**config.mk**
```make
export PLATFORM = asap7
export DESIGN_NAME = led_frame_sched_flat
export DESIGN_NICKNAME = d
export VERILOG_FILES = /design/src/rtl/led_pkg.sv /design/src/rtl/led_frame_sched_if.sv /design/src/rtl/led_cyc_timer.sv /design/src/rtl/led_frame_sched.sv /design/src/flat_wrapper.sv
export SDC_FILE = /design/constraint.sdc
export NUM_CORES = 1
export LEC_CHECK = 0
export ABC_AREA = 1
export BUFFER_PORTS_ARGS = -buffer_cell BUFx2_ASAP7_75t_R
export CORE_ASPECT_RATIO = 1.75
export CORE_MARGIN = 3
export CORE_UTILIZATION = 60
export CORNER = TC
export DETAILED_ROUTE_END_ITERATION = 8
export GPL_TIMING_DRIVEN = 0
export PLACE_DENSITY = 0.91
export SYNTH_ARGS = -nofsm -noshare
export SYNTH_HDL_FRONTEND = slang
export SYNTH_HIERARCHICAL = 1
export SYNTH_MINIMUM_KEEP_SIZE = 0
export SYNTH_SLANG_ARGS = --single-unit
```
**constraint.sdc**
```tcl
# times in ps, capacitances in fF
create_clock -name clk -period 680 [get_ports clk]
set_input_delay 102 -clock clk [delete_from_list [all_inputs] [get_ports clk]]
set_output_delay 102 -clock clk [all_outputs]
set_load 1 [all_outputs]
```
**src/rtl/led_pkg.sv**
```systemverilog
// Shared types and widths for the LED frame scheduler.
package led_pkg;

  localparam int unsigned FRAME_CNT_W = 16;

  typedef enum logic [2:0] {
    S_IDLE,
    S_ARM,
    S_WAIT_CALC,
    S_WAIT_SEND,
    S_WAIT_PHY,
    S_LATCH,
    S_HOLD
  } sched_state_t;

endpackage

```
**src/rtl/led_frame_sched_if.sv**
```systemverilog
// Control/status bundle between the frame scheduler and its neighbours.
interface led_frame_sched_if;
  import led_pkg::*;

  logic                   enable;
  logic                   clr_err;
  logic                   calc_done;
  logic                   send_start;
  logic                   phy_done;
  logic                   fifo_en;
  logic                   fifo_start;
  logic                   busy;
  logic [FRAME_CNT_W-1:0] frame_cnt;
  logic                   calc_to_err;
  logic                   phy_to_err;
  logic                   overrun_err;

  modport master (
    output enable, clr_err, calc_done, send_start, phy_done,
    input  fifo_en, fifo_start, busy, frame_cnt, calc_to_err, phy_to_err, overrun_err
  );

  modport slave (
    input  enable, clr_err, calc_done, send_start, phy_done,
    output fifo_en, fifo_start, busy, frame_cnt, calc_to_err, phy_to_err, overrun_err
  );

endinterface

```
**src/rtl/led_cyc_timer.sv**
```systemverilog
// Clearable up-counter that saturates at, and flags, a terminal count.
module led_cyc_timer #(
  parameter int unsigned CNT_W = 24
) (
  input  logic             clk,
  input  logic             rstn,
  input  logic             clr_i,
  input  logic [CNT_W-1:0] tc_i,
  output logic             tc_hit_o_c
);

  logic [CNT_W-1:0] cnt_q, cnt_d;

  assign tc_hit_o_c = (cnt_q == tc_i);

  always_comb begin
    cnt_d = cnt_q;
    if (clr_i) begin
      cnt_d = '0;
    end else if (!tc_hit_o_c) begin
      cnt_d = cnt_q + CNT_W'(1);
    end
  end

  always_ff @(posedge clk or negedge rstn) begin
    if (!rstn) begin
      cnt_q <= '0;
    end else begin
      cnt_q <= cnt_d;
    end
  end

endmodule

```
**src/rtl/led_frame_sched.sv**
```systemverilog
// LED strip frame scheduler: paces refreshes, sequences FIFO arm/fill and PHY,
// enforces the latch gap and keeps sticky timeout/overrun flags.
module led_frame_sched
  import led_pkg::*;
#(
  parameter int unsigned PERIOD_CYC  = 1666667,
  parameter int unsigned GAP_CYC     = 8000,
  parameter int unsigned CALC_TO_CYC = 1000000,
  parameter int unsigned PHY_TO_CYC  = 2000000,
  parameter int unsigned CNT_W       = 24
) (
  input logic              clk,
  input logic              rstn,
  led_frame_sched_if.slave bus
);

  localparam logic [CNT_W-1:0] PERIOD_TC = CNT_W'(PERIOD_CYC - 1);
  localparam logic [CNT_W-1:0] GAP_TC    = CNT_W'(GAP_CYC - 1);
  localparam logic [CNT_W-1:0] CALC_TC   = CNT_W'(CALC_TO_CYC - 1);
  localparam logic [CNT_W-1:0] PHY_TC    = CNT_W'(PHY_TO_CYC - 1);

  sched_state_t           state_q, state_d;
  logic                   fifo_en_q, fifo_en_d;
  logic                   fifo_start_q, fifo_start_d;
  logic                   busy_q, busy_d;
  logic [FRAME_CNT_W-1:0] frame_cnt_q, frame_cnt_d;
  logic                   calc_to_err_q, calc_to_err_d;
  logic                   phy_to_err_q, phy_to_err_d;
  logic                   overrun_err_q, overrun_err_d;

  logic             per_clr_c, per_hit_c;
  logic             tmr_clr_c, tmr_hit_c;
  logic [CNT_W-1:0] tmr_tc_c;
  logic             frame_inc_c, calc_to_set_c, phy_to_set_c, overrun_set_c;

  // Period counter reads 0 in the ARM cycle, so re-arming at PERIOD_TC gives an exact period.
  assign per_clr_c = (state_d == S_ARM);
  // Gap/timeout counter restarts on every state change.
  assign tmr_clr_c = (state_d != state_q);

  led_cyc_timer #(.CNT_W(CNT_W)) u_period (
    .clk        (clk),
    .rstn       (rstn),
    .clr_i      (per_clr_c),
    .tc_i       (PERIOD_TC),
    .tc_hit_o_c (per_hit_c)
  );

  led_cyc_timer #(.CNT_W(CNT_W)) u_step (
    .clk        (clk),
    .rstn       (rstn),
    .clr_i      (tmr_clr_c),
    .tc_i       (tmr_tc_c),
    .tc_hit_o_c (tmr_hit_c)
  );

  // Terminal count of the shared timer for the current state.
  always_comb begin
    tmr_tc_c = '0;
    case (state_q)
      S_WAIT_CALC:             tmr_tc_c = CALC_TC;
      S_WAIT_SEND, S_WAIT_PHY: tmr_tc_c = PHY_TC;
      S_LATCH:                 tmr_tc_c = GAP_TC;
      default:                 tmr_tc_c = '0;
    endcase
  end

  always_comb begin
    state_d       = state_q;
    fifo_start_d  = 1'b0;
    frame_inc_c   = 1'b0;
    calc_to_set_c = 1'b0;
    phy_to_set_c  = 1'b0;
    overrun_set_c = 1'b0;

    case (state_q)
      S_IDLE: if (bus.enable) state_d = S_ARM;
      S_ARM:  state_d = S_WAIT_CALC;
      S_WAIT_CALC: begin
        if (bus.calc_done || tmr_hit_c) begin
          fifo_start_d  = 1'b1;
          calc_to_set_c = !bus.calc_done;
          state_d       = S_WAIT_SEND;
        end
      end
      S_WAIT_SEND: begin
        if (bus.send_start && bus.phy_done) begin
          frame_inc_c = 1'b1;
          state_d     = S_LATCH;
        end else if (bus.send_start) begin
          state_d = S_WAIT_PHY;
        end else if (tmr_hit_c) begin
          phy_to_set_c = 1'b1;
          state_d      = S_LATCH;
        end
      end
      S_WAIT_PHY: begin
        if (bus.phy_done) begin
          frame_inc_c = 1'b1;
          state_d     = S_LATCH;
        end else if (tmr_hit_c) begin
          phy_to_set_c = 1'b1;
          state_d      = S_LATCH;
        end
      end
      S_LATCH: begin
        if (tmr_hit_c) begin
          if (!bus.enable) begin
            state_d = S_IDLE;
          end else if (per_hit_c) begin
            overrun_set_c = 1'b1;
            state_d       = S_ARM;
          end else begin
            state_d = S_HOLD;
          end
        end
      end
      S_HOLD: begin
        if (!bus.enable)    state_d = S_IDLE;
        else if (per_hit_c) state_d = S_ARM;
      end
      default: state_d = S_IDLE;
    endcase

    fifo_en_d   = (state_q == S_ARM);
    busy_d      = (state_d != S_IDLE);
    frame_cnt_d = frame_cnt_q + FRAME_CNT_W'(frame_inc_c);
    // Clear wins over a same-cycle set.
    calc_to_err_d = !bus.clr_err && (calc_to_err_q || calc_to_set_c);
    phy_to_err_d  = !bus.clr_err && (phy_to_err_q  || phy_to_set_c);
    overrun_err_d = !bus.clr_err && (overrun_err_q || overrun_set_c);
  end

  always_ff @(posedge clk or negedge rstn) begin
    if (!rstn) begin
      state_q       <= S_IDLE;
      fifo_en_q     <= 1'b0;
      fifo_start_q  <= 1'b0;
      busy_q        <= 1'b0;
      frame_cnt_q   <= '0;
      calc_to_err_q <= 1'b0;
      phy_to_err_q  <= 1'b0;
      overrun_err_q <= 1'b0;
    end else begin
      state_q       <= state_d;
      fifo_en_q     <= fifo_en_d;
      fifo_start_q  <= fifo_start_d;
      busy_q        <= busy_d;
      frame_cnt_q   <= frame_cnt_d;
      calc_to_err_q <= calc_to_err_d;
      phy_to_err_q  <= phy_to_err_d;
      overrun_err_q <= overrun_err_d;
    end
  end

  assign bus.fifo_en     = fifo_en_q;
  assign bus.fifo_start  = fifo_start_q;
  assign bus.busy        = busy_q;
  assign bus.frame_cnt   = frame_cnt_q;
  assign bus.calc_to_err = calc_to_err_q;
  assign bus.phy_to_err  = phy_to_err_q;
  assign bus.overrun_err = overrun_err_q;

endmodule
```
**src/flat_wrapper.sv**
```systemverilog
// flat-port wrapper written by rule: the top's interface ports become plain ports
module led_frame_sched_flat import led_pkg::*;
#(
  parameter int unsigned PERIOD_CYC  = 1666667,
  parameter int unsigned GAP_CYC     = 8000,
  parameter int unsigned CALC_TO_CYC = 1000000,
  parameter int unsigned PHY_TO_CYC  = 2000000,
  parameter int unsigned CNT_W       = 24
)
  (clk, rstn, bus_enable, bus_clr_err, bus_calc_done, bus_send_start, bus_phy_done, bus_fifo_en, bus_fifo_start, bus_busy, bus_frame_cnt, bus_calc_to_err, bus_phy_to_err, bus_overrun_err);
  led_frame_sched_if bus_i ();
  input logic clk;
  input logic rstn;
  input wire logic [$bits(bus_i.enable)-1:0] bus_enable;
  input wire logic [$bits(bus_i.clr_err)-1:0] bus_clr_err;
  input wire logic [$bits(bus_i.calc_done)-1:0] bus_calc_done;
  input wire logic [$bits(bus_i.send_start)-1:0] bus_send_start;
  input wire logic [$bits(bus_i.phy_done)-1:0] bus_phy_done;
  output wire logic [$bits(bus_i.fifo_en)-1:0] bus_fifo_en;
  output wire logic [$bits(bus_i.fifo_start)-1:0] bus_fifo_start;
  output wire logic [$bits(bus_i.busy)-1:0] bus_busy;
  output wire logic [$bits(bus_i.frame_cnt)-1:0] bus_frame_cnt;
  output wire logic [$bits(bus_i.calc_to_err)-1:0] bus_calc_to_err;
  output wire logic [$bits(bus_i.phy_to_err)-1:0] bus_phy_to_err;
  output wire logic [$bits(bus_i.overrun_err)-1:0] bus_overrun_err;
  assign bus_i.enable = bus_enable;
  assign bus_i.clr_err = bus_clr_err;
  assign bus_i.calc_done = bus_calc_done;
  assign bus_i.send_start = bus_send_start;
  assign bus_i.phy_done = bus_phy_done;
  assign bus_fifo_en = bus_i.fifo_en;
  assign bus_fifo_start = bus_i.fifo_start;
  assign bus_busy = bus_i.busy;
  assign bus_frame_cnt = bus_i.frame_cnt;
  assign bus_calc_to_err = bus_i.calc_to_err;
  assign bus_phy_to_err = bus_i.phy_to_err;
  assign bus_overrun_err = bus_i.overrun_err;
  led_frame_sched #(.PERIOD_CYC(PERIOD_CYC), .GAP_CYC(GAP_CYC), .CALC_TO_CYC(CALC_TO_CYC), .PHY_TO_CYC(PHY_TO_CYC), .CNT_W(CNT_W)) u_core (.clk(clk), .rstn(rstn), .bus(bus_i));
endmodule
```
**asap7_excerpts/config.mk**
```make
# Some lines of asap7/config.mk
# The design's config.mk overrides what is set with ?=.
export DONT_USE_CELLS          = *x1p*_ASAP7* *xp*_ASAP7*
export DONT_USE_CELLS          += SDF* ICG*
export PLACE_DENSITY ?= 0.60
export MIN_ROUTING_LAYER       ?= M2
export MIN_CLK_ROUTING_LAYER   ?= M4
export MAX_ROUTING_LAYER       ?= M7
```
**asap7_excerpts/tech.lef**
```lef
# Some lines of asap7/lef/asap7_tech_1x_201209.lef
LAYER M2
  TYPE ROUTING ;
  DIRECTION HORIZONTAL ;
  WIDTH 0.018 ;
  PITCH 0.045 0.036 ;
END M2
LAYER M3
  TYPE ROUTING ;
  DIRECTION VERTICAL ;
  PITCH 0.036 ;
  WIDTH 0.018 ;
END M3
LAYER M4
  TYPE ROUTING ;
  DIRECTION HORIZONTAL ;
  PITCH 0.048 ;
  WIDTH 0.024 ;
END M4
LAYER M5
  TYPE ROUTING ;
  DIRECTION VERTICAL ;
  PITCH 0.048 ;
  WIDTH 0.024 ;
END M5
LAYER M6
  TYPE ROUTING ;
  DIRECTION HORIZONTAL ;
  PITCH 0.064 ;
  WIDTH 0.032 ;
END M6
LAYER M7
  TYPE ROUTING ;
  DIRECTION VERTICAL ;
  PITCH 0.064 ;
  WIDTH 0.032 ;
  TYPE ROUTING ;
  DIRECTION VERTICAL ;
END M7
# Some lines of asap7/lef/asap7sc7p5t_28_R_1x_220121a.lef
SITE asap7sc7p5t
  CLASS CORE ;
  SIZE 0.054 BY 0.270 ;
END asap7sc7p5t
```
**asap7_excerpts/setRC.tcl**
```tcl
# Some lines of asap7/setRC.tcl
# kohm/um and fF/um, for estimates until the routed wires are extracted.
set_layer_rc -layer M2 -resistance 4.62311E-02 -capacitance 1.84542E-01
set_layer_rc -layer M3 -resistance 3.63251E-02 -capacitance 1.53955E-01
set_layer_rc -layer M4 -resistance 2.03083E-02 -capacitance 1.89434E-01
set_layer_rc -layer M5 -resistance 1.93005E-02 -capacitance 1.71593E-01
set_layer_rc -layer M6 -resistance 1.18619E-02 -capacitance 1.76146E-01
set_layer_rc -layer M7 -resistance 1.25311E-02 -capacitance 1.47030E-01
set_wire_rc -signal -resistance 3.23151E-02 -capacitance 1.73323E-01
set_wire_rc -clock -resistance 5.13971E-02 -capacitance 1.44549E-01
```
**asap7_excerpts/cells.lib**
```liberty
/* An excerpt, not the whole library; the values are those that the flow read. It holds, for a
   selection of cell families, the type with the most instances after synthesis of the first run.
   Some cells of the worst setup path after synthesis of the first run are included. Delay tables
   are given for some arcs of that path, cut to the rows and columns near its slews and loads. Units
   and nominal conditions, the same in each file, are given once. Other cells, attributes and tables
   are omitted. */
/* asap7/lib/NLDM/asap7sc7p5t_INVBUF_RVT_TT_nldm_220122.lib.gz */
library (asap7sc7p5t_INVBUF_RVT_TT_nldm_211120) {
  delay_model : table_lookup;
  capacitive_load_unit (1,ff);
  leakage_power_unit : "1pW";
  time_unit : "1ps";
  voltage_unit : "1V";
  nom_temperature : 25;
  nom_voltage : 0.7;
  operating_conditions (PVT_0P7V_25C) {
    process : 1;
    temperature : 25;
    voltage : 0.7;
  }
  lu_table_template (delay_template_7x7_x1) {
    variable_1 : input_net_transition;
    variable_2 : total_output_net_capacitance;
  }
  cell (BUFx2_ASAP7_75t_R) {
    area : 0.0729;
    pin (Y) {
      direction : output;
      function : "A";
      max_capacitance : 92.16;
      timing () {
        related_pin : "A";
        timing_sense : positive_unate;
        timing_type : combinational;
        cell_fall (delay_template_7x7_x1) {
          index_1 ("20, 40");
          index_2 ("2.88, 5.76, 11.52, 23.04");
          values ( \
            "26.8191, 32.0155, 41.7962, 60.6564", \
            "33.4216, 38.7057, 48.4234, 67.1997" \
          );
        }
      }
    }
    pin (A) {
      direction : input;
      capacitance : 0.534279;
    }
  }
  cell (INVx1_ASAP7_75t_R) {
    area : 0.04374;
    leakage_power () {
      value : 51.1588;
    }
    pin (Y) {
      direction : output;
      function : "!A";
      max_capacitance : 46.08;
      timing () {
        related_pin : "A";
        timing_sense : negative_unate;
        timing_type : combinational;
        cell_fall (delay_template_7x7_x1) {
          index_1 ("20, 40");
          index_2 ("0.72, 1.44, 2.88, 5.76");
          values ( \
            "10.1061, 13.3743, 18.4017, 27.697", \
            "13.269, 17.8226, 24.5832, 35.049" \
          );
        }
      }
    }
    pin (A) {
      direction : input;
      capacitance : 0.619928;
    }
  }
}
/* asap7/lib/NLDM/asap7sc7p5t_OA_RVT_TT_nldm_211120.lib.gz */
library (asap7sc7p5t_OA_RVT_TT_nldm_211120) {
  lu_table_template (delay_template_7x7_x1) {
    variable_1 : input_net_transition;
    variable_2 : total_output_net_capacitance;
  }
  cell (OAI21x1_ASAP7_75t_R) {
    area : 0.11664;
    pin (Y) {
      direction : output;
      function : "(!A1 * !A2) + (!B)";
      max_capacitance : 46.08;
      timing () {
        related_pin : "A2";
        timing_sense : negative_unate;
        timing_type : combinational;
        cell_rise (delay_template_7x7_x1) {
          index_1 ("20, 40");
          index_2 ("0.72, 1.44, 2.88");
          values ( \
            "14.1583, 17.2087, 22.8561", \
            "17.7709, 21.4119, 27.9083" \
          );
        }
      }
    }
    pin (A1) {
      direction : input;
      capacitance : 1.1124;
    }
    pin (A2) {
      direction : input;
      capacitance : 0.952497;
    }
    pin (B) {
      direction : input;
      capacitance : 1.25069;
    }
  }
}
/* asap7/lib/NLDM/asap7sc7p5t_SEQ_RVT_TT_nldm_220123.lib */
library (asap7sc7p5t_SEQ_RVT_TT_nldm_220123) {
  cell (DFFASRHQNx1_ASAP7_75t_R) {
    area : 0.37908;
    leakage_power () {
      value : 288.555;
    }
    pin (QN) {
      direction : output;
      function : "IQN";
      max_capacitance : 46.08;
    }
    pin (CLK) {
      direction : input;
      capacitance : 0.462899;
    }
    pin (D) {
      direction : input;
      capacitance : 0.561679;
    }
    pin (RESETN) {
      direction : input;
      capacitance : 0.73979;
    }
    pin (SETN) {
      direction : input;
      capacitance : 1.07945;
    }
    ff (IQN,IQNN) {
      clear : "!SETN";
      clocked_on : "CLK";
      next_state : "!D";
      preset : "!RESETN";
    }
  }
}
/* asap7/lib/NLDM/asap7sc7p5t_SIMPLE_RVT_TT_nldm_211120.lib.gz */
library (asap7sc7p5t_SIMPLE_RVT_TT_nldm_211120) {
  lu_table_template (delay_template_7x7_x1) {
    variable_1 : input_net_transition;
    variable_2 : total_output_net_capacitance;
  }
  cell (AND2x2_ASAP7_75t_R) {
    area : 0.08748;
    pin (Y) {
      direction : output;
      function : "(A * B)";
      max_capacitance : 92.16;
      timing () {
        related_pin : "B";
        timing_sense : positive_unate;
        timing_type : combinational;
        cell_fall (delay_template_7x7_x1) {
          index_1 ("10, 20, 40");
          index_2 ("1.44, 2.88");
          values ( \
            "20.6979, 23.8095", \
            "24.3725, 27.4639", \
            "30.8326, 34.0313" \
          );
        }
      }
    }
    pin (A) {
      direction : input;
      capacitance : 0.483326;
    }
    pin (B) {
      direction : input;
      capacitance : 0.526322;
    }
  }
  cell (NAND2x1_ASAP7_75t_R) {
    area : 0.08748;
    leakage_power () {
      value : 91.2355;
    }
    pin (Y) {
      direction : output;
      function : "(!A) + (!B)";
      max_capacitance : 46.08;
      timing () {
        related_pin : "A";
        timing_sense : negative_unate;
        timing_type : combinational;
        cell_fall (delay_template_7x7_x1) {
          index_1 ("40, 80, 160");
          index_2 ("2.88, 5.76");
          values ( \
            "21.5071, 30.6774", \
            "27.1652, 38.1793", \
            "34.4201, 48.9438" \
          );
        }
      }
    }
    pin (A) {
      direction : input;
      capacitance : 0.990183;
    }
    pin (B) {
      direction : input;
      capacitance : 0.990331;
    }
  }
  cell (NOR2x1_ASAP7_75t_R) {
    area : 0.08748;
    leakage_power () {
      value : 82.0628;
    }
    pin (Y) {
      direction : output;
      function : "(!A * !B)";
      max_capacitance : 46.08;
      timing () {
        related_pin : "B";
        timing_sense : negative_unate;
        timing_type : combinational;
        cell_rise (delay_template_7x7_x1) {
          index_1 ("20, 40");
          index_2 ("1.44, 2.88, 5.76");
          values ( \
            "15.8252, 21.623, 32.8967", \
            "20.4139, 27.8606, 39.4473" \
          );
        }
      }
    }
    pin (A) {
      direction : input;
      capacitance : 1.00136;
    }
    pin (B) {
      direction : input;
      capacitance : 1.01718;
    }
  }
  cell (OR3x1_ASAP7_75t_R) {
    area : 0.08748;
    pin (Y) {
      direction : output;
      function : "(A) + (B) + (C)";
      max_capacitance : 46.08;
      timing () {
        related_pin : "C";
        timing_sense : positive_unate;
        timing_type : combinational;
        cell_fall (delay_template_7x7_x1) {
          index_1 ("10, 20, 40");
          index_2 ("2.88, 5.76, 11.52");
          values ( \
            "38.621, 48.8835, 68.0187", \
            "40.6799, 50.9759, 70.111", \
            "44.4442, 54.7112, 73.8859" \
          );
        }
      }
    }
    pin (A) {
      direction : input;
      capacitance : 0.591509;
    }
    pin (B) {
      direction : input;
      capacitance : 0.553062;
    }
    pin (C) {
      direction : input;
      capacitance : 0.553348;
    }
  }
  cell (XOR2x2_ASAP7_75t_R) {
    area : 0.16038;
    leakage_power () {
      value : 239.295;
    }
    pin (Y) {
      direction : output;
      function : "(A * !B) + (!A * B)";
      max_capacitance : 92.16;
    }
    pin (A) {
      direction : input;
      capacitance : 0.920837;
    }
    pin (B) {
      direction : input;
      capacitance : 0.972031;
    }
  }
}
```
# == Use of the excerpt's cells after synthesis of the first run ==
# synth_cells_by_type
lib_cell,count,total_area_um2
NAND2x1,155,13.559
NOR2x1,112,9.798
INVx1,95,4.155
XOR2x2,85,13.632
DFFASRHQNx1,73,27.673
AND2x2,25,2.187
OAI21x1,23,2.683
BUFx2,8,0.583
OR3x1,6,0.525
types not in the excerpt (22),183,23.299
total,765,98.094

# == Slew, load and delay along the worst setup path after synthesis of the first run ==
# Ideal clock, no wire load.
# synth_path_start
path_type,register to register
launch_clk_at_ps,0.0
# synth_path_arcs
lib_cell,pins,edge_in_out,in_slew_ps,fanout,output_load_fF,arc_delay_ps
DFFASRHQNx1,CLK -> QN,rise -> fall,0.0,1,2.34,62.1
BUFx12f,A -> Y,fall -> fall,34.3,8,10.34,27.8
INVx5,A -> Y,fall -> rise,12.3,5,6.62,11.8
NOR2x1,B -> Y,rise -> fall,14.9,3,3.18,19.1
NAND2x2,B -> Y,fall -> rise,28.0,4,4.52,22.9
INVx1,A -> Y,rise -> fall,33.5,3,2.48,20.9
OR3x1,C -> Y,fall -> fall,23.9,6,5.79,51.8
XOR2x2,B -> Y,fall -> fall,44.8,2,1.94,37.4
NAND2x1,A -> Y,fall -> rise,14.1,1,1.02,14.9
NOR2x1,B -> Y,rise -> fall,16.8,1,0.95,11.8
NAND2x1,A -> Y,fall -> rise,13.7,2,2.20,19.5
NOR3x1,C -> Y,rise -> fall,26.6,2,1.99,23.6
BUFx4f,A -> Y,fall -> fall,26.5,10,11.84,33.5
BUFx2,A -> Y,fall -> fall,24.6,7,6.29,34.4
NOR2x1,B -> Y,fall -> rise,25.6,2,1.55,17.6
OA21x2,A2 -> Y,rise -> rise,21.9,1,0.96,24.4
NOR2x1,A -> Y,rise -> fall,10.3,2,2.26,15.7
NAND3x1,A -> Y,fall -> rise,20.7,2,1.58,18.8
NOR2x1,B -> Y,rise -> fall,29.2,2,1.52,17.3
AND2x2,B -> Y,fall -> fall,19.4,3,2.29,26.0
INVx1,A -> Y,fall -> rise,12.7,6,3.30,20.0
BUFx2,A -> Y,rise -> rise,31.6,10,11.90,47.1
NAND2x1,A -> Y,rise -> fall,55.6,5,4.76,30.2
OAI21x1,A2 -> Y,fall -> rise,37.8,1,0.56,16.6
# synth_capture
arrival_ps,625.1
required_time_ps,652.0
setup_slack_ps,26.9

==> results.toml, run 1 <==
[worst_setup_path]
cp.arrival_ps = 695
crit_required_ps = 727
critPathKind = "reg2reg"
slowest_stage = "DFFASRHQNx1"
crit_path_max_incr_delay_ps = 71
path_cells = "BUFx12f > INVx5 > NOR2x1 > NAND2x2 > INVx1 > OR3x2 > XOR2x2 > NAND2x1 > NOR2x1 > NAND2x1 > NOR3x1 > BUFx5 > NOR2x1 > NOR2x2 > NOR2x1 > NAND2x1 > INVx1 > AOI21x1 > OAI21x1 > INVx2 > BUFx4f > NAND2x1 > OAI21x1"
worstPathMaxFanout = 16
worst_setup_path_end_kind = "flip-flop"
worstSetupStartpointType = "flip-flop"

[route]
wl_per_cell_um = 1.78
drt_iter0_drc = 100
drc = 0
drt-vias-per-instance = 6.19
dr_total_vias = 6379
wl_mm = 1.83
antenna_left = 0
dr.pass1.iters = 3

[sta]
min_period_over_period_pct = 95.3
slew_headroom_pct = 57.2
setup_viol = 0
final-hold-violation-count = 0
drv_slew = 0
max_slew.worst_pin.slew_ps = 137
max_freq_mhz = 1540
setup_ws_ps = 32.2
post-route-min-period_ps = 648
rsz0062_at_grt = "false"
fin_setup_tns_ps = 0
fin_worst_skew_ps = 5.38

[power]
power.share.switching_pct = 50.5
power.switching_uw = 274
pwr-share-comb_pct = 61.8
p_leak_nw = 80.9
ir_worst_vdd_mv = 3.60
pwr-share-seq_pct = 21.7
internal_power_uw = 268
pwr-share-clk_pct = 16.4
power.density_nw_per_um2 = 4900

[floorplanning]
ios = 29
core.rowCount = 61
coreArea_um2 = 158
die_area_um2 = 359
fp.dieW_um = 15.7
die_h_um = 22.9
start_util_pct = 62.0

[logic_synthesis]
seq_area_frac_synth_pct = 28.2
syn_area_um2 = 98.1
synthFlopType = "DFFASRHQNx1"
postSynthCellCount = 765
synthTopCellsByCount = "NAND2x1, NOR2x1, INVx1, XOR2x2, DFFASRHQNx1"
yosysTopAreaCellShare_pct = 28.2
yosysMostFrequentCell = "NAND2x1"
synth_top_area_cell = "DFFASRHQNx1"
synthArstFlopShare_pct = 100
synth_warnings = 35
syn_area_per_cell_um2 = 0.128
ys_ff_latch = 73
synth_cell_types = 31
synthTopCellsByArea = "DFFASRHQNx1, XOR2x2, NAND2x1, NOR2x1, NAND3x1"

[clock_tree]
clock_latency_ps = 66
cts-buffers-inserted = 9
clkTransAtPathRegs_ps = 29
cts_root_buffer = "BUFx4"
cts_max_level = 3
cts_buffer_depth = 2
cts_sinks = 73
cts_tree = "done"

[cells_and_area]
multi_input_area_um2 = 62.7
nets = 910
synthToLayoutAreaGrowth_pct = 12.7
num_antenna_cells = 0
filler_cell_count = 829
drive_above_1_share_pct = 22.1
final_core_util_pct = 69.8
register_area_um2 = 27.7
stdcell_area_um2 = 111

[placed_design]
dp_slack_ps = -38.2
port_buffers = 28
dpl_cell_area_um2 = 109
gp_congestion = 0.533
dp_hpwl_mm = 1.54

[global_route]
overflow = 0
grt_util_m4_pct = 1.28
grt.busiest_layer = "M3"
grt_pass1_wl_mm = 3.00
grt_max_degree = 30
gr-usage-all-layers_pct = 6.34
grt_pass1_vias = 6351
use_m3_pct = 16.4
grt.m2_usage_pct = 10.5

[job]
drv_cap = 0

[status]
status = "finished, final reports clean"

[worst_hold_path]
hp-class = "in2reg"
==> routing by layer <==
layer / up-vias / routed length, µm
M1: 2532 / -
M2: 3571 / 555
M3: 229 / 1140
M4: 47 / 78
M5: 0 / 53
M6: 0 / 0
M7: - / 0
==> power groups by stage <==
| stage | clock (mW) | combinational, mW | sequential [mW] |
|---|---|---|---|
| 2_1_floorplan | 0 | 0.287 | 0.119 |
| 4_1_cts | 0.0895 | 0.334 | 0.118 |
| 3_5_place_dp | 0 | 0.329 | 0.120 |
| 3_3_place_gp | 0 | 0.323 | 0.120 |
| 5_1_grt | 0.0938 | 0.349 | 0.119 |
| 6_report | 0.0889 | 0.335 | 0.118 |
==> critical path, delay by kind of cell, from the launching register on <==
family	cells	cell delay, ps
AO/OA/AOI/OAI	3	54
XOR/XNOR	1	46
AND/OR/NAND/NOR	12	267
buffers and inverters	7	175
flip-flops	1	71
==> state kept, by name (all words and copies together) (netlist names) <==
name                    flops
u_core/bus.fifo_en          1
u_core/bus.phy_to_err       1
u_core/bus.frame_cnt       16
u_core/state_q              3
u_core/bus.busy             1
u_core/bus.calc_to_err      1
u_core/bus.overrun_err      1
u_core/u_step/cnt_q        24
u_core/bus.fifo_start       1
u_core/u_period/cnt_q      24
==> layout by cell type, fill, tap and decap left out, drive strengths merged, types with 17 or more instances in the layout <==
cell	n
BUF	66
AOI21	38
NAND2	160
NOR2	116
OAI21	23
INV	102
AND3	31
AND2	25
TIEHI	85
DFFASRHQN	73
TIELO	17
XOR2	85
NAND3	53
==> per-stage QoR <==
| stage | hold WS (ps) | std cells | power, mW |
|---|---|---|---|
| floorplan | 55.7 | 863 | 0.406 |
| global placement | 58.1 | 1013 | 0.443 |
| detailed placement | 58.4 | 1015 | 0.449 |
| CTS | 43.0 | 1030 | 0.541 |
| global route | 41.0 | 1030 | 0.562 |
| finish | 44.0 | 1030 | 0.542 |
==> final timing paths <==
check	slack (ps)	cells past startpoint	from	endpoint
hold / removal	44	2	bus_clr_err	u_core/bus.calc_to_err
setup / recovery	32	23	u_core/state_q[0]	u_core/u_step/cnt_q[7]
hold reg to reg	57	1	u_core/bus.calc_to_err	u_core/bus.calc_to_err
min in group asynchronous	52	1	rstn	u_core/u_step/cnt_q[3]
setup reg to reg	32	23	u_core/state_q[0]	u_core/u_step/cnt_q[7]
max in group asynchronous	540	2	rstn	u_core/u_period/cnt_q[19]
==> cell type report <==
class / count / share of cell area, %
tie: 102 / 4.03
multi-input combinational: 564 / 56.7
tap: 122 / 3.22
buffer: 26 / 2.97
sequential: 73 / 25.0
clock inverter: 6 / 0.725
clock buffer: 10 / 1.02
timing repair buffer: 30 / 2.37
inverter: 97 / 3.93
==> cells by family (layout without fill, tap and decap cells) <==
kind of cell    after synthesis  count (layout)  share of synthesized area (%)
compound gates               73              73                           8.59
xor+xnor                     85              85                           13.9
buf+inv                     124             169                           7.70
flops                        73              73                           28.2
other cells                   4             102                          0.178
simple gates                406             406                           41.4
==> what timing repair did <==
item	4_1_cts	5_1_grt
setup endpoints to repair	28	5
hold buffers	0	0
setup buffers	0	0
gates resized for setup	8	2
No activity file was read; power rests on OpenSTA's default activity.
==> run 2, diff against run 1 <==
Settings changed: CORE_ASPECT_RATIO 1.75 to default, SYNTH_HIERARCHICAL 1 to default, SYNTH_MINIMUM_KEEP_SIZE 0 to default.
==> run 2 against run 1 <==
Compared with the run above: combinational power shrank 15%; non-clock buffer count shrank 15; final area shrank 27%; synthesized cell count shrank 34%; largest power group unchanged.
==> results.toml, run 2 <==
[status]
status = "finished, final reports clean"

[logic_synthesis]
seq_area_frac_synth_pct = 39.1
synth_top_area_cell = "DFFASRHQNx1"
yosysTopAreaCellShare_pct = 39.1
synth_cell_types = 30
syn_area_um2 = 70.8
postSynthCellCount = 507
synthFlopType = "DFFASRHQNx1"
synth_warnings = 1
synthTopCellsByCount = "INVx1, DFFASRHQNx1, NOR2x1, NAND2x1, XOR2x2"
yosysMostFrequentCell = "INVx1"
synthTopCellsByArea = "DFFASRHQNx1, XOR2x2, NOR2x1, AOI21x1, NAND2x1"
synthArstFlopShare_pct = 100
ys_ff_latch = 73
syn_area_per_cell_um2 = 0.140

[placed_design]
gp_congestion = 0.579
dp_hpwl_um = 953
dpl_cell_area_um2 = 78.2
port_buffers = 28

[worst_setup_path]
cpMostUsedCell = "NAND2x1"
worstSetupStartpointType = "flip-flop"
worstPathMaxFanout = 10
path_cells = "BUFx6f > INVx3 > NOR2x1 > NAND2x1 > NAND2x1 > NAND2x1 > INVx1 > OAI21x1 > NOR2x1 > NAND3x2 > INVx2 > NAND2x1 > AOI21x1 > AOI21x1 > OAI21x1 > BUFx6f > NOR2x1"
critPathKind = "reg2reg"
cp.arrival_ps = 501
worst_setup_path_end_kind = "flip-flop"
crit_path_max_incr_delay_ps = 64
slowest_stage = "DFFASRHQNx1"
crit_required_ps = 726

[floorplanning]
start_util_pct = 62.2
ios = 29
core.rowCount = 39
coreArea_um2 = 114
fp.dieW_um = 16.9
die_h_um = 16.9
die_area_um2 = 284

[sta]
post-route-min-period_ps = 455
slew_headroom_pct = 68.8
fin_worst_skew_ps = 5.02
drv_slew = 0
final-hold-violation-count = 0
max_slew.worst_pin.slew_ps = 99.9
setup_viol = 0
fin_setup_tns_ps = 0
max_freq_mhz = 2200
rsz0062_at_grt = "false"
min_period_over_period_pct = 67.0

[cells_and_area]
nets = 627
filler_cell_count = 507
drive_above_1_share_pct = 23.4
stdcell_area_um2 = 80.8
synthToLayoutAreaGrowth_pct = 14.2
num_antenna_cells = 0
final_common_cell = "INVx1"
final_cell_mix = "INVx1, DFFASRHQNx1, TIEHIx1, NOR2x1, NAND2x1"

[clock_tree]
cts_buffer_depth = 2
cts_max_level = 3
cts_tree = "done"
cts_root_buffer = "BUFx4"
clkTransAtPathRegs_ps = 27
ctsResizeCount = 0
cts-buffers-inserted = 9
clock_latency_ps = 65
cts_sinks = 73
cts_hold_buf = 0
cts_setup_buffers = 0

[route]
antenna_left = 0
dr.pass1.iters = 3
drc = 0
wl_per_cell_um = 1.75
drt-vias-per-instance = 6.42
dr_total_vias = 4511
wl_mm = 1.23
drt_iter0_drc = 95

[global_route]
grt_max_degree = 74
grt_pass1_wl_mm = 2.01
grt_pass1_vias = 4310
gr-usage-all-layers_pct = 5.25
overflow = 0

[power]
power.density_nw_per_um2 = 6100
p_leak_nw = 59.5
ir_worst_vdd_mv = 3.59

[worst_hold_path]
hp-class = "in2async"

[job]
drv_cap = 0
## run 2: per-layer routing
layer  vias to the layer above  wire [µm]  track usage, %  share of wire (%)
M1                        1741          -               -                  -
M2                        2518        467            11.8                 38
M3                         229        646            11.0                 52
M4                          23         97            1.28                7.9
M5                           0         21            1.19                1.7
M6                           0          0               0                  0
M7                           -          0               0                  0
## run 2: layout make-up
type                       instances  area, µm²  area share [%]
timing repair buffer              30       2.68            3.32
multi-input combinational        338       38.0            47.0
tie                               73       3.19            3.95
clock buffer                      10       1.12            1.39
clock inverter                     6      0.802           0.992
inverter                          84       3.78            4.67
buffer                            11       1.31            1.62
sequential                        73       27.7            34.2
tap                               78       2.27            2.81
## run 2: final timing paths
| kind | from | to | slack [ps] | cells after the start |
|---|---|---|---|---|
| min in group clk | bus_clr_err | u_core.bus.calc_to_err | 48 | 2 |
| worst max-delay path | u_core.state_q[1] | u_core.u_step.cnt_q[11] | 225 | 17 |
| worst min register to register | u_core.bus.calc_to_err | u_core.bus.calc_to_err | 58 | 1 |
| worst max register to register | u_core.state_q[1] | u_core.u_step.cnt_q[11] | 225 | 17 |
| worst min-delay path | rstn | u_core.bus.frame_cnt[15] | 44 | 1 |
| max in group asynchronous | rstn | u_core.u_step.cnt_q[12] | 523 | 3 |
## run 2: where the power goes
part	internal (mW)	switching, mW
sequential	0.107	0.0148
combinational	0.0981	0.186
clock	0.0351	0.0510
total	0.241	0.252
## run 2: logic make-up (layout without fill, tap and decap cells)
kind of cell              count (synthesis)  after routing  synth area share [%]
xor gates and xnor gates                 54             54                  12.2
AOI/OAI and AO/OA                        76             76                  11.9
buffers and inverters                    95            141                  7.19
other                                     1             73                0.0618
DFF                                      73             73                  39.1
and+or+nand+nor                         208            208                  29.5
## run 2: critical path: cells and delay by family, from the launching register on
kind	cells	cell delay, ps
AND/OR/NAND/NOR	8	169
buffers and inverters	5	108
AO/OA/AOI/OAI	4	88
flip-flops	1	64
## run 2: per-stage QoR
| stage | setup WS [ps] | power [mW] | util [%] | std cells | hold WS (ps) |
|---|---|---|---|---|---|
| final | 225 | 0.493 | 71.1 | 703 | 43.6 |
| after global routing | 202 | 0.513 | 71.1 | 703 | 42.3 |
| after CTS | 229 | 0.492 | 70.5 | 701 | 46.4 |
| after detailed placement | 231 | 0.408 | 68.8 | 685 | 58.5 |
| after global placement | 241 | 0.403 | 68.8 | 685 | 57.9 |
| after floorplan | 273 | 0.370 | - | 579 | 55.7 |
==> run 3, diff against run 2 <==
Settings changed: CORE_UTILIZATION 60 to 56, PLACE_DENSITY 0.91 to 0.9.
Clock period 680 ps to 370 ps, I/O delays scaled along.
==> run 3 against run 2 <==
Compared with the run above: clock skew is 0.73 ps higher; largest power group unchanged; combinational power grew to 2.7 times the previous value; sequential share of layout area shrank 2.7 points; highest routed layer unchanged; via count up 9.6%; utilization increased by 1.7 points; largest cell class unchanged; global-route usage rose by 0.091 points; critical path type unchanged; the run now ends with setup timing unresolved.
==> results.toml, run 3 (synthesis gave the netlist of run 2 again) <==
[status]
status = "finished with violations"
failed_checks = "setup timing"

[cells_and_area]
fin_cells = 759
stdcell_area_um2 = 87.8
drive_above_1_share_pct = 33.0
synthToLayoutAreaGrowth_pct = 24.0
filler_cell_count = 439
final_core_util_pct = 72.7
final_cell_mix = "INVx1, DFFASRHQNx1, TIEHIx1, NOR2x1, XOR2x2"
num_antenna_cells = 0
nets = 681
final_common_cell = "INVx1"

[sta]
min_period_over_period_pct = 113
max_freq_mhz = 2390
rsz0062_at_grt = "true"
max_slew.worst_pin.slew_ps = 135
setup_viol = 53
fin_worst_skew_ps = 5.75
post-route-min-period_ps = 418
fin_setup_tns_ps = -2152
final-hold-violation-count = 0
setup_ws_ps = -48.3
drv_slew = 0
slew_headroom_pct = 57.7

[worst_setup_path]
cp.arrival_ps = 465
path_cells = "BUFx6f > BUFx6f > NAND3x2 > INVx1 > OA21x2 > NAND2x1 > NOR2x1 > NAND2x1 > NOR3x2 > BUFx6f > AO21x1 > OAI21x1 > NOR2x2 > BUFx6f > AOI21x1"
crit_required_ps = 416
crit_path_max_incr_delay_ps = 66
worst_setup_path_end_kind = "flip-flop"
worstSetupStartpointType = "flip-flop"
slowest_stage = "DFFASRHQNx1"
critPathKind = "reg2reg"
cpMostUsedCell = "BUFx6f"
worst-path-buf-inv = 5
cp_top_family = "buffers and inverters"
worstPathMaxFanout = 6

[route]
drc = 0
drt_iter0_drc = 97
dr.pass1.iters = 2
wl_mm = 1.47
drt-vias-per-instance = 6.52
antenna_left = 0
wl_per_cell_um = 1.94
dr_total_vias = 4945

[placed_design]
port_buffers = 28
placed_cells = 687
dp_hpwl_um = 921
dpl_cell_area_um2 = 78.5
gp_congestion = 0.558
dp_slack_ps = -75.0

[floorplanning]
core.rowCount = 40
ios = 29
coreArea_um2 = 121
die_h_um = 17.2
start_util_pct = 58.6
die_area_um2 = 297
fp.dieW_um = 17.2

[power]
pwr-share-seq_pct = 19.7
ir_worst_vdd_mv = 8.94
power.switching_uw = 552
internal_power_uw = 588
power.density_nw_per_um2 = 13000
p_leak_nw = 70.8
power.share.switching_pct = 48.4
pwr-share-clk_pct = 14.1
pwr-share-comb_pct = 66.3

[global_route]
gr-usage-all-layers_pct = 5.35
grt_pass1_wl_mm = 2.16
overflow = 0
grt_max_degree = 74
grt_pass1_vias = 4442

[clock_tree]
cts_max_level = 3
cts_root_buffer = "BUFx4"
clock_latency_ps = 66
cts-buffers-inserted = 9
cts_tree = "done"
cts_buffer_depth = 2
clkTransAtPathRegs_ps = 28
cts_sinks = 73

[worst_hold_path]
hp-class = "in2async"

[job]
drv_cap = 0
## run 3: path summary, 6_finish.rpt
check / from / cells past startpoint / slack [ps] / endpoint
max: u_core.state_q[0] / 15 / -48 / u_core.u_period.cnt_q[11]
min: rstn / 1 / 6 / u_core.bus.frame_cnt[15]
max reg2reg: u_core.state_q[0] / 15 / -48 / u_core.u_period.cnt_q[11]
min reg2reg: u_core.bus.phy_to_err / 1 / 57 / u_core.bus.phy_to_err
max in group asynchronous: rstn / 3 / 248 / u_core.u_step.cnt_q[4]
min in group clk: bus_calc_done / 3 / 13 / u_core.bus.calc_to_err
## run 3: metal layers
layer | vias up | GRT usage (%) | wire length, µm
M1 | 1848 | - | -
M2 | 2752 | 11.9 | 514
M7 | - | 0 | 0
M3 | 299 | 11.4 | 787
M6 | 0 | 0 | 0
M5 | 0 | 1.11 | 42
M4 | 46 | 1.22 | 127
## run 3: timing repair
action,4_1_cts,5_1_grt
setup buffers,30,18
hold buffers,1,0
pin swaps,36,21
endpoints found under the hold margin,3,0
gates cloned,2,3
endpoints found under the setup margin,52,55
resized for setup,20,18
## run 3: layout make-up
class	count	area (µm²)	area share, %
buffer	11	1.40	1.59
tap	80	2.33	2.66
clock inverter	6	0.612	0.698
multi-input combinational	338	39.5	44.9
tie	73	3.19	3.64
sequential	73	27.7	31.5
timing repair buffer	84	8.14	9.27
inverter	84	3.86	4.40
clock buffer	10	1.12	1.28
## run 3: power groups by stage
stage / Clock [mW] / Sequential, mW / Combinational [mW]
after floorplan: 0 / 0.226 / 0.465
after global placement: 0 / 0.229 / 0.523
after detailed placement: 0 / 0.230 / 0.531
after CTS: 0.161 / 0.224 / 0.661
after global routing: 0.170 / 0.226 / 0.784
final: 0.160 / 0.225 / 0.756
## run 3: stage by stage
stage	hold WS, ps	power, mW
after global routing	4.53	1.18
after floorplan	34.3	0.691
final	5.90	1.14
after CTS	13.0	1.05
after detailed placement	58.5	0.760
after global placement	58.0	0.752
